**src/rtl/l2_miss_ctrl_if.sv**
```systemverilog
// Bundle of request, DRAM and refill signals for the L2 miss controller.
// The controller uses the slave view; slices and the DRAM model use the master view.
interface l2_miss_ctrl_if #(
    parameter int NUM_PORTS  = 4,
    parameter int ADDR_WIDTH = 40,
    parameter int DATA_WIDTH = 64,
    parameter int MSHR_DEPTH = 4
);
    localparam int IDW = $clog2(MSHR_DEPTH);

    logic [NUM_PORTS-1:0]            req_valid;
    logic [NUM_PORTS*ADDR_WIDTH-1:0] req_addr;
    logic [NUM_PORTS-1:0]            req_ready;

    logic                            dram_req_valid;
    logic                            dram_req_ready;
    logic [ADDR_WIDTH-1:0]           dram_req_addr;
    logic [IDW-1:0]                  dram_req_id;

    logic                            dram_rsp_valid;
    logic [IDW-1:0]                  dram_rsp_id;
    logic [DATA_WIDTH-1:0]           dram_rsp_data;

    logic [NUM_PORTS-1:0]            rsp_valid;
    logic [ADDR_WIDTH-1:0]           rsp_addr;
    logic [DATA_WIDTH-1:0]           rsp_data;

    logic                            mshr_full;
    logic                            err;

    modport slave (
        input  req_valid, req_addr, dram_req_ready,
        input  dram_rsp_valid, dram_rsp_id, dram_rsp_data,
        output req_ready, dram_req_valid, dram_req_addr, dram_req_id,
        output rsp_valid, rsp_addr, rsp_data, mshr_full, err
    );

    modport master (
        output req_valid, req_addr, dram_req_ready,
        output dram_rsp_valid, dram_rsp_id, dram_rsp_data,
        input  req_ready, dram_req_valid, dram_req_addr, dram_req_id,
        input  rsp_valid, rsp_addr, rsp_data, mshr_full, err
    );
endinterface

```
**src/rtl/l2_miss_ctrl.sv**
```systemverilog
// Multi-port L2 miss controller: round-robin request arbitration, MSHR table with
// same-line merging, one DRAM read per line, refill broadcast to all waiting ports.
module l2_miss_ctrl #(
    parameter int NUM_PORTS   = 4,
    parameter int ADDR_WIDTH  = 40,
    parameter int DATA_WIDTH  = 64,
    parameter int LINE_OFFSET = 6,
    parameter int MSHR_DEPTH  = 4
) (
    input  logic          clk,
    input  logic          rst,
    l2_miss_ctrl_if.slave bus
);
    localparam int IDW = $clog2(MSHR_DEPTH);
    localparam int LW  = ADDR_WIDTH - LINE_OFFSET;
    localparam int PW  = (NUM_PORTS > 1) ? $clog2(NUM_PORTS) : 1;

    typedef enum logic [0:0] {
        IDLE = 1'b0,
        REQ  = 1'b1
    } issue_state_t;

    logic [MSHR_DEPTH-1:0] ent_valid_reg;
    logic [MSHR_DEPTH-1:0] ent_issued_reg;
    logic [LW-1:0]         ent_line_reg    [MSHR_DEPTH];
    logic [NUM_PORTS-1:0]  ent_waiters_reg [MSHR_DEPTH];

    logic [PW-1:0]         rr_ptr_reg, rr_ptr_next;
    issue_state_t          state_reg, state_next;
    logic [IDW-1:0]        issue_idx_reg, issue_idx_next;
    logic [LW-1:0]         issue_line_reg, issue_line_next;

    logic [NUM_PORTS-1:0]  rsp_valid_reg;
    logic [LW-1:0]         rsp_line_reg;
    logic [DATA_WIDTH-1:0] rsp_data_reg;
    logic                  err_reg;

    logic                  rsp_hit;
    logic [MSHR_DEPTH-1:0] retire_vec;
    logic                  any_free;
    logic [IDW-1:0]        alloc_idx;
    logic [MSHR_DEPTH-1:0] pending_vec;
    logic                  pend_any;
    logic [IDW-1:0]        pend_idx;
    logic                  issue_ack;

    logic [NUM_PORTS-1:0][LW-1:0]         port_line;
    logic [NUM_PORTS-1:0][MSHR_DEPTH-1:0] port_match;
    logic [NUM_PORTS-1:0]                 grantable;
    logic [NUM_PORTS*LINE_OFFSET-1:0]     unused_offset_bits;

    logic                  grant_en;
    logic [PW-1:0]         grant_port;
    logic [PW-1:0]         cand;
    logic [LW-1:0]         grant_line;
    logic [NUM_PORTS-1:0]  grant_onehot;
    logic                  merge_hit;
    logic [IDW-1:0]        merge_idx;
    logic                  merge_en;
    logic                  alloc_en;

    // A refill retires its entry only if that entry is live and its DRAM read was accepted.
    always_comb begin
        retire_vec = '0;
        rsp_hit    = bus.dram_rsp_valid && ent_valid_reg[bus.dram_rsp_id]
                     && ent_issued_reg[bus.dram_rsp_id];
        if (rsp_hit) begin
            retire_vec[bus.dram_rsp_id] = 1'b1;
        end
    end

    // Free means invalid at the start of the cycle, so a retiring entry is never reused early.
    always_comb begin
        any_free  = 1'b0;
        alloc_idx = '0;
        for (int e = MSHR_DEPTH - 1; e >= 0; e--) begin
            if (!ent_valid_reg[e]) begin
                any_free  = 1'b1;
                alloc_idx = IDW'(e);
            end
        end
    end

    for (genvar gi = 0; gi < NUM_PORTS; gi++) begin : g_port
        assign port_line[gi] = bus.req_addr[gi*ADDR_WIDTH+LINE_OFFSET +: LW];
        assign unused_offset_bits[gi*LINE_OFFSET +: LINE_OFFSET] =
            bus.req_addr[gi*ADDR_WIDTH +: LINE_OFFSET];
        for (genvar gj = 0; gj < MSHR_DEPTH; gj++) begin : g_ent
            assign port_match[gi][gj] = ent_valid_reg[gj] && !retire_vec[gj]
                                        && (ent_line_reg[gj] == port_line[gi]);
        end
        assign grantable[gi] = bus.req_valid[gi] && ((|port_match[gi]) || any_free);
    end

    // Rotating search starting at rr_ptr; ports that cannot be served are skipped.
    always_comb begin
        grant_en   = 1'b0;
        grant_port = '0;
        cand       = '0;
        for (int k = 0; k < NUM_PORTS; k++) begin
            cand = PW'((int'(rr_ptr_reg) + k) % NUM_PORTS);
            if (!grant_en && grantable[cand]) begin
                grant_en   = 1'b1;
                grant_port = cand;
            end
        end
    end

    always_comb begin
        grant_line   = port_line[grant_port];
        merge_hit    = 1'b0;
        merge_idx    = '0;
        grant_onehot = '0;
        for (int e = MSHR_DEPTH - 1; e >= 0; e--) begin
            if (port_match[grant_port][e]) begin
                merge_hit = 1'b1;
                merge_idx = IDW'(e);
            end
        end
        if (grant_en) begin
            grant_onehot[grant_port] = 1'b1;
        end
    end

    assign merge_en = grant_en && merge_hit;
    assign alloc_en = grant_en && !merge_hit;

    always_comb begin
        rr_ptr_next = rr_ptr_reg;
        if (grant_en) begin
            rr_ptr_next = PW'((int'(grant_port) + 1) % NUM_PORTS);
        end
    end

    assign pending_vec = ent_valid_reg & ~ent_issued_reg;

    always_comb begin
        pend_any = 1'b0;
        pend_idx = '0;
        for (int e = MSHR_DEPTH - 1; e >= 0; e--) begin
            if (pending_vec[e]) begin
                pend_any = 1'b1;
                pend_idx = IDW'(e);
            end
        end
    end

    // Issue FSM: the target is latched on entry to REQ so address/id stay frozen under backpressure.
    always_comb begin
        state_next      = state_reg;
        issue_idx_next  = issue_idx_reg;
        issue_line_next = issue_line_reg;
        case (state_reg)
            IDLE: begin
                if (pend_any) begin
                    state_next      = REQ;
                    issue_idx_next  = pend_idx;
                    issue_line_next = ent_line_reg[pend_idx];
                end
            end
            REQ: begin
                if (bus.dram_req_ready) begin
                    state_next = IDLE;
                end
            end
            default: state_next = IDLE;
        endcase
    end

    assign issue_ack = (state_reg == REQ) && bus.dram_req_ready;

    always_ff @(posedge clk) begin
        if (rst) begin
            ent_valid_reg  <= '0;
            ent_issued_reg <= '0;
            for (int e = 0; e < MSHR_DEPTH; e++) begin
                ent_line_reg[e]    <= '0;
                ent_waiters_reg[e] <= '0;
            end
        end else begin
            for (int e = 0; e < MSHR_DEPTH; e++) begin
                if (retire_vec[e]) begin
                    ent_valid_reg[e]   <= 1'b0;
                    ent_issued_reg[e]  <= 1'b0;
                    ent_waiters_reg[e] <= '0;
                end else if (alloc_en && (alloc_idx == IDW'(e))) begin
                    ent_valid_reg[e]   <= 1'b1;
                    ent_issued_reg[e]  <= 1'b0;
                    ent_line_reg[e]    <= grant_line;
                    ent_waiters_reg[e] <= grant_onehot;
                end else begin
                    if (merge_en && (merge_idx == IDW'(e))) begin
                        ent_waiters_reg[e] <= ent_waiters_reg[e] | grant_onehot;
                    end
                    if (issue_ack && (issue_idx_reg == IDW'(e))) begin
                        ent_issued_reg[e] <= 1'b1;
                    end
                end
            end
        end
    end

    always_ff @(posedge clk) begin
        if (rst) begin
            rr_ptr_reg     <= '0;
            state_reg      <= IDLE;
            issue_idx_reg  <= '0;
            issue_line_reg <= '0;
            rsp_valid_reg  <= '0;
            rsp_line_reg   <= '0;
            rsp_data_reg   <= '0;
            err_reg        <= 1'b0;
        end else begin
            rr_ptr_reg     <= rr_ptr_next;
            state_reg      <= state_next;
            issue_idx_reg  <= issue_idx_next;
            issue_line_reg <= issue_line_next;
            rsp_valid_reg  <= rsp_hit ? ent_waiters_reg[bus.dram_rsp_id] : '0;
            if (rsp_hit) begin
                rsp_line_reg <= ent_line_reg[bus.dram_rsp_id];
                rsp_data_reg <= bus.dram_rsp_data;
            end
            if (bus.dram_rsp_valid && !rsp_hit) begin
                err_reg <= 1'b1;
            end
        end
    end

    assign bus.req_ready      = grant_onehot;
    assign bus.dram_req_valid = (state_reg == REQ);
    assign bus.dram_req_addr  = {issue_line_reg, {LINE_OFFSET{1'b0}}};
    assign bus.dram_req_id    = issue_idx_reg;
    assign bus.rsp_valid      = rsp_valid_reg;
    assign bus.rsp_addr       = {rsp_line_reg, {LINE_OFFSET{1'b0}}};
    assign bus.rsp_data       = rsp_data_reg;
    assign bus.mshr_full      = &ent_valid_reg;
    assign bus.err            = err_reg;
endmodule

```
**src/flat_wrapper.sv**
```systemverilog
// flat-port wrapper written by rule: the top's interface ports become plain ports
module l2_miss_ctrl_flat 
#(
    parameter int NUM_PORTS   = 4,
    parameter int ADDR_WIDTH  = 40,
    parameter int DATA_WIDTH  = 64,
    parameter int LINE_OFFSET = 6,
    parameter int MSHR_DEPTH  = 4
)
  (clk, rst, bus_req_valid, bus_req_addr, bus_dram_req_ready, bus_dram_rsp_valid, bus_dram_rsp_id, bus_dram_rsp_data, bus_req_ready, bus_dram_req_valid, bus_dram_req_addr, bus_dram_req_id, bus_rsp_valid, bus_rsp_addr, bus_rsp_data, bus_mshr_full, bus_err);
  l2_miss_ctrl_if #(.NUM_PORTS(NUM_PORTS), .ADDR_WIDTH(ADDR_WIDTH), .DATA_WIDTH(DATA_WIDTH), .MSHR_DEPTH(MSHR_DEPTH)) bus_i ();
  input  logic clk;
  input  logic rst;
  input wire logic [$bits(bus_i.req_valid)-1:0] bus_req_valid;
  input wire logic [$bits(bus_i.req_addr)-1:0] bus_req_addr;
  input wire logic [$bits(bus_i.dram_req_ready)-1:0] bus_dram_req_ready;
  input wire logic [$bits(bus_i.dram_rsp_valid)-1:0] bus_dram_rsp_valid;
  input wire logic [$bits(bus_i.dram_rsp_id)-1:0] bus_dram_rsp_id;
  input wire logic [$bits(bus_i.dram_rsp_data)-1:0] bus_dram_rsp_data;
  output wire logic [$bits(bus_i.req_ready)-1:0] bus_req_ready;
  output wire logic [$bits(bus_i.dram_req_valid)-1:0] bus_dram_req_valid;
  output wire logic [$bits(bus_i.dram_req_addr)-1:0] bus_dram_req_addr;
  output wire logic [$bits(bus_i.dram_req_id)-1:0] bus_dram_req_id;
  output wire logic [$bits(bus_i.rsp_valid)-1:0] bus_rsp_valid;
  output wire logic [$bits(bus_i.rsp_addr)-1:0] bus_rsp_addr;
  output wire logic [$bits(bus_i.rsp_data)-1:0] bus_rsp_data;
  output wire logic [$bits(bus_i.mshr_full)-1:0] bus_mshr_full;
  output wire logic [$bits(bus_i.err)-1:0] bus_err;
  assign bus_i.req_valid = bus_req_valid;
  assign bus_i.req_addr = bus_req_addr;
  assign bus_i.dram_req_ready = bus_dram_req_ready;
  assign bus_i.dram_rsp_valid = bus_dram_rsp_valid;
  assign bus_i.dram_rsp_id = bus_dram_rsp_id;
  assign bus_i.dram_rsp_data = bus_dram_rsp_data;
  assign bus_req_ready = bus_i.req_ready;
  assign bus_dram_req_valid = bus_i.dram_req_valid;
  assign bus_dram_req_addr = bus_i.dram_req_addr;
  assign bus_dram_req_id = bus_i.dram_req_id;
  assign bus_rsp_valid = bus_i.rsp_valid;
  assign bus_rsp_addr = bus_i.rsp_addr;
  assign bus_rsp_data = bus_i.rsp_data;
  assign bus_mshr_full = bus_i.mshr_full;
  assign bus_err = bus_i.err;
  l2_miss_ctrl #(.NUM_PORTS(NUM_PORTS), .ADDR_WIDTH(ADDR_WIDTH), .DATA_WIDTH(DATA_WIDTH), .LINE_OFFSET(LINE_OFFSET), .MSHR_DEPTH(MSHR_DEPTH)) u_core (.clk(clk), .rst(rst), .bus(bus_i));
endmodule
```
**config.mk**
```make
export PLATFORM = ihp-sg13g2
export DESIGN_NAME = l2_miss_ctrl_flat
export DESIGN_NICKNAME = d
export VERILOG_FILES = /design/src/rtl/l2_miss_ctrl_if.sv /design/src/rtl/l2_miss_ctrl.sv /design/src/flat_wrapper.sv
export SDC_FILE = /design/constraint.sdc
export NUM_CORES = 1
export LEC_CHECK = 0
export BUFFER_PORTS_ARGS = -buffer_cell sg13g2_buf_2
export CORE_AREA = 18 18 249 343
export CTS_CLUSTER_SIZE = 4
export DETAILED_ROUTE_END_ITERATION = 6
export DIE_AREA = 0 0 267 361
export PLACE_DENSITY = 0.8
export SKIP_LAST_GASP = 1
export SLEW_MARGIN = 0
export SYNTH_ARGS = -nofsm -noshare
export SYNTH_HDL_FRONTEND = slang
export SYNTH_SLANG_ARGS = --single-unit
```
**constraint.sdc**
```tcl
create_clock -name clk -period 9 [get_ports clk]
set_clock_uncertainty 0.2 [all_clocks]
set_input_delay 1.8 -clock clk [delete_from_list [all_inputs] [get_ports clk]]
set_output_delay 1.8 -clock clk [all_outputs]
set_load 0.1 [all_outputs]
```
==> flow_metrics.py, run 1 <==
metrics = {
    "run_status": {
        "status": "complete, but fails checks",
        "violations": "fanout limit",
    },
    "synthesis": {
        "synth_seq_cells": 302,
        "yosys.area.top_type": "dfrbpq_1",
        "netlist_instances": 2506,
        "ys_warn_count": 1,
        "avgSynthCellArea_sq_um": 17.6,
        "ys_types": 40,
        "syn_area_sq_um": 44100,
        "ys_top_cells_by_area": "dfrbpq_1, xor2_1, mux4_1, buf_4, nand2_1",
        "synth-seq-area-share": 0.336,
        "yosysTopAreaCellShare": 0.336,
        "synth-main-ff-cell": "dfrbpq_1",
    },
    "cells_and_area": {
        "most-common-layout-cells": "xor2_1, buf_2, nand2_1, dfrbpq_1, tiehi",
        "num-fill-cells": 3449,
        "final_common_cell": "xor2_1",
        "utilization": 0.662,
        "area_growth_pct": 11.2,
        "diodes": 0,
        "stdcell_count": 3000,
        "drive_gt1_frac": 0.168,
        "design_area_sq_um": 49000,
        "largest_reg_flops": 136,
        "layout.nets": 3231,
    },
    "route": {
        "wl_per_cell_um": 41.9,
        "via_per_inst": 6.94,
        "drc_errors": 0,
        "wl_metal2_um": 51800,
        "ant_nets": 0,
        "wl_um": 126000,
        "dr_wl_metal3_um": 53200,
        "vias": 20800,
        "drtPass1Iterations": 5,
        "wl_metal4_um": 18900,
        "drt-initial-drc-count": 2256,
    },
    "placed_design": {
        "io_buffers": 354,
        "gp_congestion": 0.782,
        "dp_hpwl_um": 102000,
        "post-place-ws_ns": 2.49,
        "placed_area_sq_um": 44600,
        "dpl.cell_count": 2902,
    },
    "grt": {
        "grt-ovfl-total": 0,
        "grt_use_total": 0.166,
        "grt_max_degree": 17,
        "grt_pass1_vias": 20200,
        "grt_pass1_wl_um": 176000,
        "antenna_found_initial": 0,
    },
    "clock_tree": {
        "cts-buffers-inserted": 93,
        "clock_sinks": 302,
        "cts_tree": "built",
        "clockBufferDepth": 3,
        "cts_root_buffer": "buf_16",
        "post_cts_resize_count": 0,
        "clk_latency_ns": 0.34,
        "cts_max_level": 4,
        "cts_setup_buffers": 0,
        "clk_pin_slew_ns": 0.02,
        "cts_hold_buf": 0,
    },
    "sta": {
        "fin_ws_ns": 2.64,
        "fin_crit_ns": 6.36,
        "finalSetupTns_ns": 0,
        "fin_crit_sh": 0.707,
        "hold_viol_final": 0,
        "rsz0062_at_grt": "false",
        "drv_slew": 0,
        "drv_fanout": 1,
        "slew_headroom": 0.671,
        "timing.fmax_mhz": 157,
        "setup_viol": 0,
        "worst_slew_pin_slew_ns": 0.826,
    },
    "job": {
        "drv_cap": 0,
    },
    "worst_setup_path": {
        "path_class": "in2reg",
        "cp.arrival_ns": 6.35,
        "start_kind": "input port",
        "slowest_stage": "nand4_1",
        "critPathCaptureType": "flop",
        "required_ns": 8.98,
        "critical_path.max_stage_delay_ns": 0.76,
        "cp_max_fo": 8,
        "path_cells": "buf_2, xnor2_1, nand4_1, nor4_1, nand3_1, nand4_1, o21ai_1, a22oi_1, and3_2, buf_1, mux2_1, mux2_1, nor4_2, nand4_1, buf_1, buf_1, mux2_1, nor2b_1",
    },
    "power_and_ir_drop": {
        "p_leak_nw": 1920,
        "power.density_nw_per_um2": 103,
        "vdd_drop_max_mv": 2.29,
    },
    "floorplanning": {
        "die_w_um": 267,
        "dieArea_sq_um": 96400,
        "initial_core_util": 0.595,
        "row_count": 85,
        "pin_count": 391,
        "die_h_um": 361,
        "coreArea_sq_um": 74000,
        "n_tap_cell": 0,
    },
    "hold_path": {
        "hp-class": "reg2reg",
    },
}
worst paths after layout:
| check | to | cells after the start | from | slack [ns] |
|---|---|---|---|---|
| setup reg to reg | u_core.ent_line_reg[3][9] | 17 | u_core.ent_line_reg[2][18] | 3.84 |
| hold / removal | u_core.bus.err | 2 | u_core.bus.err | 0.08 |
| setup / recovery | u_core.ent_line_reg[3][9] | 18 | bus_req_addr[152] | 2.64 |
| hold reg to reg | u_core.bus.err | 2 | u_core.bus.err | 0.08 |
stage by stage:
stage / hold WS (ns) / power, mW
2_1_floorplan: 0.0663 / 2.75
3_3_place_gp: 0.0727 / 2.86
3_5_place_dp: 0.0780 / 2.88
4_1_cts: 0.0840 / 5.00
5_1_grt: 0.105 / 5.14
6_report: 0.0816 / 5.04
per-layer routing:
| layer | share of wire | vias to the layer above | track usage |
|---|---|---|---|
| Metal4 | 0.15 | 259 | 0.0575 |
| Metal3 | 0.42 | 1666 | 0.253 |
| Metal2 | 0.41 | 9523 | 0.369 |
| Metal1 | - | 9360 | - |
| Metal5 | 0.014 | - | 0.000600 |
report_power, final:
part | switching, mW | total [mW] | internal, mW
sequential | 0.127 | 2.05 | 1.93
combinational | 0.482 | 0.861 | 0.378
clock | 0.567 | 2.13 | 1.56
total | 1.18 | 5.04 | 3.86
critical path, delay by kind of cell:
family | cells | cell delay, ns
buffers and inverters | 4 | 0.93
xor gates and xnor gates | 1 | 0.16
AOI/OAI and AO/OA | 2 | 0.41
muxes | 3 | 0.60
and+or+nand+nor | 8 | 2.43
cell usage after synthesis (26+ instances only):
library cell	number
xnor2_1	128
a21oi_1	196
nor4_2	26
nor4_1	87
buf_2	32
mux4_1	107
buf_4	198
nand2_1	334
xor2_1	416
nand4_1	57
nor2b_1	96
buf_1	109
buf_8	81
dfrbpq_1	302
mux2_1	101
nand3_1	73
cell type report:
| cell class | count | area (sq um) | area share |
|---|---|---|---|
| multi-input cells | 1753 | 23000 | 0.470 |
| flip-flops and latches | 302 | 14800 | 0.302 |
| clock buffers | 97 | 4400 | 0.0898 |
| repair buffers | 509 | 4340 | 0.0885 |
| tie cells | 314 | 2280 | 0.0465 |
| inverters | 24 | 138 | 0.00282 |
| clock inverters | 1 | 7.26 | 0.000148 |
cells by family (layout without fill, tap and decap cells):
family	count (synthesis)	count (layout)	share of synthesized area
other	2	314	0.000329
multiplexers	209	209	0.135
AND/OR/NAND/NOR	765	765	0.159
XOR/XNOR	544	544	0.179
AO/OA/AOI/OAI	235	235	0.0497
buffers and inverters	449	631	0.141
flip-flops	302	302	0.336
Note: power is estimated with default switching activity, not from simulation.
==> run 2, diff against run 1 <==
--- a/config.mk
+++ b/config.mk
@@ -6,11 +6,11 @@
 export NUM_CORES = 1
 export LEC_CHECK = 0
 export BUFFER_PORTS_ARGS = -buffer_cell sg13g2_buf_2
-export CORE_AREA = 18 18 249 343
+export CORE_AREA = 18 18 261 360
 export CTS_CLUSTER_SIZE = 4
 export DETAILED_ROUTE_END_ITERATION = 6
-export DIE_AREA = 0 0 267 361
-export PLACE_DENSITY = 0.8
+export DIE_AREA = 0 0 279 378
+export PLACE_DENSITY = 0.76
 export SKIP_LAST_GASP = 1
 export SLEW_MARGIN = 0
 export SYNTH_ARGS = -nofsm -noshare
==> constraint.sdc (replaced) <==
create_clock -name clk -period 5.4 [get_ports clk]
set_clock_uncertainty 0.2 [all_clocks]
set_input_delay 1.08 -clock clk [delete_from_list [all_inputs] [get_ports clk]]
set_output_delay 1.08 -clock clk [all_outputs]
set_load 0.1 [all_outputs]
==> run 2 against run 1 <==
  * The run still ends with fanout limit unresolved
  * Die area is 9.4% higher
  * Cell count is 0.40% higher
  * Sequential share of layout area is 0.14 points lower
  * Power is 68% higher
  * Critical path depth is 6 lower
  * Sequential cell count stayed put
  * Core utilization is 6.5 points lower
  * Wire length is 4.2% higher
  * Worst setup slack worse by 2.1 ns
  * Clock power is 67% higher
  * Global-route usage is 0.81 points lower
  * Worst hold slack better by 0.0046 ns
  * Highest routed layer unchanged
==> flow_metrics.py, run 2 (synthesized netlist as in run 1, its figures left out) <==
metrics = {
    "placed_design": {
        "post-place-ws_ns": 0.390,
        "gp_congestion": 0.806,
        "dpl.cell_count": 2914,
        "placed_area_sq_um": 44800,
        "io_buffers": 354,
        "dp_hpwl_um": 106000,
    },
    "floorplanning": {
        "n_tap_cell": 0,
        "die_h_um": 378,
        "pin_count": 391,
        "row_count": 90,
        "coreArea_sq_um": 82500,
        "die_w_um": 279,
        "dieArea_sq_um": 105000,
        "initial_core_util": 0.534,
    },
    "run_status": {
        "status": "complete, but fails checks",
        "violations": "fanout limit",
    },
    "route": {
        "vias": 20900,
        "drtPass1Iterations": 5,
        "ant_nets": 0,
        "drt-initial-drc-count": 2537,
        "wl_metal4_um": 19000,
        "wl_per_cell_um": 43.5,
        "wl_um": 131000,
        "dr_wl_metal3_um": 56300,
        "via_per_inst": 6.95,
        "drc_errors": 0,
        "wl_metal2_um": 54100,
        "top_layer": "Metal5",
    },
    "cells_and_area": {
        "design_area_sq_um": 49200,
        "area_growth_pct": 11.7,
        "final_common_cell": "xor2_1",
        "largest_reg_flops": 136,
        "stdcell_count": 3012,
        "most-common-layout-cells": "xor2_1, buf_2, nand2_1, dfrbpq_1, tiehi",
        "diodes": 0,
        "drive_gt1_frac": 0.171,
        "layout.nets": 3243,
    },
    "worst_setup_path": {
        "required_ns": 4.12,
        "path_class": "in2out",
        "rr_startpoint": "u_core.ent_line_reg[3][5]",
        "startpoint": "bus_req_addr[91]",
        "reg2reg_slack_ns": 1.08,
        "critPathCaptureType": "output pin",
        "cp_max_fo": 8,
        "cp.arrival_ns": 3.59,
        "start_kind": "input port",
    },
    "sta": {
        "hold_viol_final": 0,
        "drv_fanout": 1,
        "fin_crit_sh": 0.902,
        "worst_slew_pin_slew_ns": 0.594,
        "setup_viol": 0,
        "fin_crit_ns": 4.87,
        "rsz0062_at_grt": "false",
        "timing.fmax_mhz": 205,
        "slew_headroom": 0.763,
        "drv_slew": 0,
        "holdWs_ns": 0.0862,
        "finalSetupTns_ns": 0,
        "fin_ws_ns": 0.529,
    },
    "hold_path": {
        "hp-class": "reg2reg",
        "holdCritStartpoint": "u_core.bus.err",
    },
    "clock_tree": {
        "clk_latency_ns": 0.32,
        "cts_setup_buffers": 0,
        "clock_sinks": 302,
        "clockBufferDepth": 3,
        "clk_pin_slew_ns": 0.02,
        "cts_root_buffer": "buf_16",
        "cts_hold_buf": 0,
        "cts-buffers-inserted": 93,
        "post_cts_resize_count": 0,
        "cts_tree": "built",
        "cts_max_level": 4,
    },
    "grt": {
        "grt_use_total": 0.158,
        "grt-ovfl-total": 0,
        "grt_max_degree": 17,
        "antenna_found_initial": 0,
        "grt_pass1_wl_um": 179000,
        "grt_pass1_vias": 20200,
    },
    "job": {
        "drv_cap": 0,
    },
    "power_and_ir_drop": {
        "vdd_drop_max_mv": 6.65,
        "p_leak_nw": 2410,
        "power.density_nw_per_um2": 172,
    },
}
run 2: final cells by class:
cell class | count | area, sq um
Fill cell | 4225 | 33300
Multi-Input combinational cell | 1753 | 23000
Sequential cell | 302 | 14800
Timing Repair Buffer | 521 | 4570
Clock buffer | 97 | 4400
Tie cell | 314 | 2280
Inverter | 24 | 138
Clock inverter | 1 | 7.26
run 2: metrics by stage:
step / utilization / power (mW)
after global placement: 0.543 / 4.81
after CTS: 0.597 / 8.40
after global routing: 0.597 / 8.62
after detailed placement: 0.543 / 4.84
after floorplan: - / 4.59
final: 0.597 / 8.45
run 2: worst max-delay path, stage by stage:
cell     delay (ns)
buf_2          0.11
xor2_1         0.19
nor4_1         0.32
nand4_1        0.31
nor3_2         0.21
nor4_1         0.14
a21o_1         0.19
a22oi_1        0.10
nand4_1        0.39
nand2_1        0.23
inv_1          0.19
buf_16         0.13
run 2: per-layer routing:
metal | up-vias | track usage
Metal5 | - | 0
Metal4 | 187 | 0.0507
Metal3 | 1603 | 0.244
Metal2 | 9751 | 0.350
Metal1 | 9384 | -
run 2: worst paths after layout:
check                           cells after the start                          to
worst max-delay path                               12            bus_req_ready[1]
worst max register to register                     16  u_core.ent_line_reg[3][10]
worst min register to register                      2              u_core.bus.err
worst min-delay path                                2              u_core.bus.err
run 2: power breakdown:
group          total [mW]  internal [mW]  switching [mW]
logic                1.46          0.647           0.808
clock network        3.56           2.60           0.962
registers            3.43           3.21           0.225
total                8.45           6.45            2.00
==> run 3, diff against run 2 <==
--- a/config.mk
+++ b/config.mk
@@ -10,6 +10,7 @@
 export CTS_CLUSTER_SIZE = 4
 export DETAILED_ROUTE_END_ITERATION = 6
 export DIE_AREA = 0 0 279 378
+export HOLD_SLACK_MARGIN = 0.12
 export PLACE_DENSITY = 0.76
 export SKIP_LAST_GASP = 1
 export SLEW_MARGIN = 0
==> run 3 against run 2 <==
  * The flow still finishes with violations (fanout limit)
  * Final area is 4.0% higher
  * Count of clock-buffer cells in the layout unchanged
  * Power up 0.53%
  * Worst hold slack gained 0.025 ns
  * Die area unchanged
  * Global-route usage grew 0.56 points
  * Cell count is 4.0% higher
  * Worst setup slack lost 0.047 ns
  * Via count rose by 4.0%
==> flow_metrics.py, run 3 (synthesized netlist as in run 1, its figures left out) <==
metrics = {
    "run_status": {
        "status": "complete, but fails checks",
        "violations": "fanout limit",
    },
    "clock_tree": {
        "clk_latency_ns": 0.32,
        "cts-buffers-inserted": 93,
        "clk_pin_slew_ns": 0.02,
        "clockBufferDepth": 3,
        "clock_sinks": 302,
        "cts_tree": "built",
        "cts_max_level": 4,
        "post_cts_resize_count": 0,
        "cts_root_buffer": "buf_16",
        "cts_hold_buf": 121,
        "cts_setup_buffers": 0,
    },
    "sta": {
        "fin_crit_ns": 4.92,
        "finalSetupTns_ns": 0,
        "timing.fmax_mhz": 203,
        "slew_headroom": 0.760,
        "drv_fanout": 1,
        "drv_slew": 0,
        "hold_viol_final": 0,
        "setup_viol": 0,
        "worst_slew_pin_slew_ns": 0.602,
        "rsz0062_at_grt": "false",
        "fin_crit_sh": 0.911,
    },
    "job": {
        "drv_cap": 0,
    },
    "floorplanning": {
        "coreArea_sq_um": 82500,
        "n_tap_cell": 0,
        "row_count": 90,
        "dieArea_sq_um": 105000,
        "pin_count": 391,
        "initial_core_util": 0.534,
        "die_w_um": 279,
        "die_h_um": 378,
    },
    "cells_and_area": {
        "layout.nets": 3364,
        "final_common_cell": "xor2_1",
        "largest_reg_flops": 136,
        "utilization": 0.621,
        "most-common-layout-cells": "xor2_1, buf_2, nand2_1, dfrbpq_1, tiehi",
        "design_area_sq_um": 51200,
        "area_growth_pct": 16.2,
        "diodes": 0,
        "stdcell_count": 3133,
        "drive_gt1_frac": 0.164,
    },
    "route": {
        "via_per_inst": 6.94,
        "drc_errors": 0,
        "wl_per_cell_um": 43.1,
        "wl_um": 135000,
        "vias": 21800,
        "drt-initial-drc-count": 2549,
        "drtPass1Iterations": 5,
        "ant_nets": 0,
    },
    "worst_setup_path": {
        "critPathCaptureType": "output pin",
        "path_cells": "buf_2, xnor2_1, nand4_1, nor4_1, nand3_1, nand4_1, o21ai_1, a22oi_1, nand4_1, nand2_1, inv_1, buf_16",
        "slowest_stage": "nand4_1",
        "cp.arrival_ns": 3.64,
        "start_kind": "input port",
        "path_common_cell": "nand4_1",
        "cp_max_fo": 8,
        "path_class": "in2out",
        "required_ns": 4.12,
        "critical_path.max_stage_delay_ns": 0.39,
    },
    "hold_path": {
        "hp-class": "reg2reg",
    },
    "power_and_ir_drop": {
        "vdd_drop_max_mv": 6.63,
        "power.density_nw_per_um2": 166,
        "fin_total_pwr_mw": 8.50,
        "p_leak_nw": 2330,
    },
    "grt": {
        "grt_pass1_vias": 20900,
        "grt_pass1_wl_um": 186000,
        "busiest_layer": "Metal2",
        "grt_max_degree": 17,
        "grtUsagemetal4": 0.0513,
        "grt-ovfl-total": 0,
        "grt_use_total": 0.163,
        "use_metal2": 0.368,
        "use_metal3": 0.249,
        "antenna_found_initial": 0,
    },
    "placed_design": {
        "gp_congestion": 0.806,
        "dp_hpwl_um": 106000,
        "placed_area_sq_um": 44800,
        "io_buffers": 354,
        "dpl.cell_count": 2914,
    },
}
[run 3: per-stage QoR]
stage	hold WS [ns]	setup slack, ns
3_5_place_dp	0.0818	0.390
5_1_grt	0.134	0.352
3_3_place_gp	0.0757	0.454
6_report	0.112	0.483
4_1_cts	0.120	0.611
2_1_floorplan	0.0663	1.02
[run 3: cell type report]
cell class	instances	area [sq um]
Clock buffer	97	4400
Clock inverter	1	7.26
Fill cell	4072	31300
Inverter	24	138
Multi-Input combinational cell	1753	23000
Sequential cell	302	14800
Tie cell	314	2280
Timing Repair Buffer	642	6540
[run 3: path summary, 6_finish.rpt]
path,slack [ns],startpoint,to,depth (start not counted)
setup / recovery,0.48,bus_req_addr[128],bus_req_ready[1],12
hold / removal,0.11,u_core.issue_line_reg[10],u_core.issue_line_reg[10],2
setup reg to reg,1.04,u_core.ent_line_reg[0][2],u_core.ent_line_reg[3][10],17
hold reg to reg,0.11,u_core.issue_line_reg[10],u_core.issue_line_reg[10],2
[run 3: worst max-delay path, delay by kind of cell]
family	cells	cell delay, ns
simple gates	6	1.64
compound gates	2	0.34
buf+inv	3	0.43
xor+xnor	1	0.15
[run 3: metal layers]
| layer | vias to the layer above | wire, um |
|---|---|---|
| Metal5 | - | 1680 |
| Metal3 | 1749 | 57100 |
| Metal1 | 9630 | - |
| Metal4 | 241 | 19700 |
| Metal2 | 10100 | 56700 |
[run 3: power breakdown]
group / internal, mW / switching, mW
Combinational: 0.673 / 0.815
Clock: 2.60 / 0.975
Sequential: 3.21 / 0.225
Total: 6.48 / 2.01
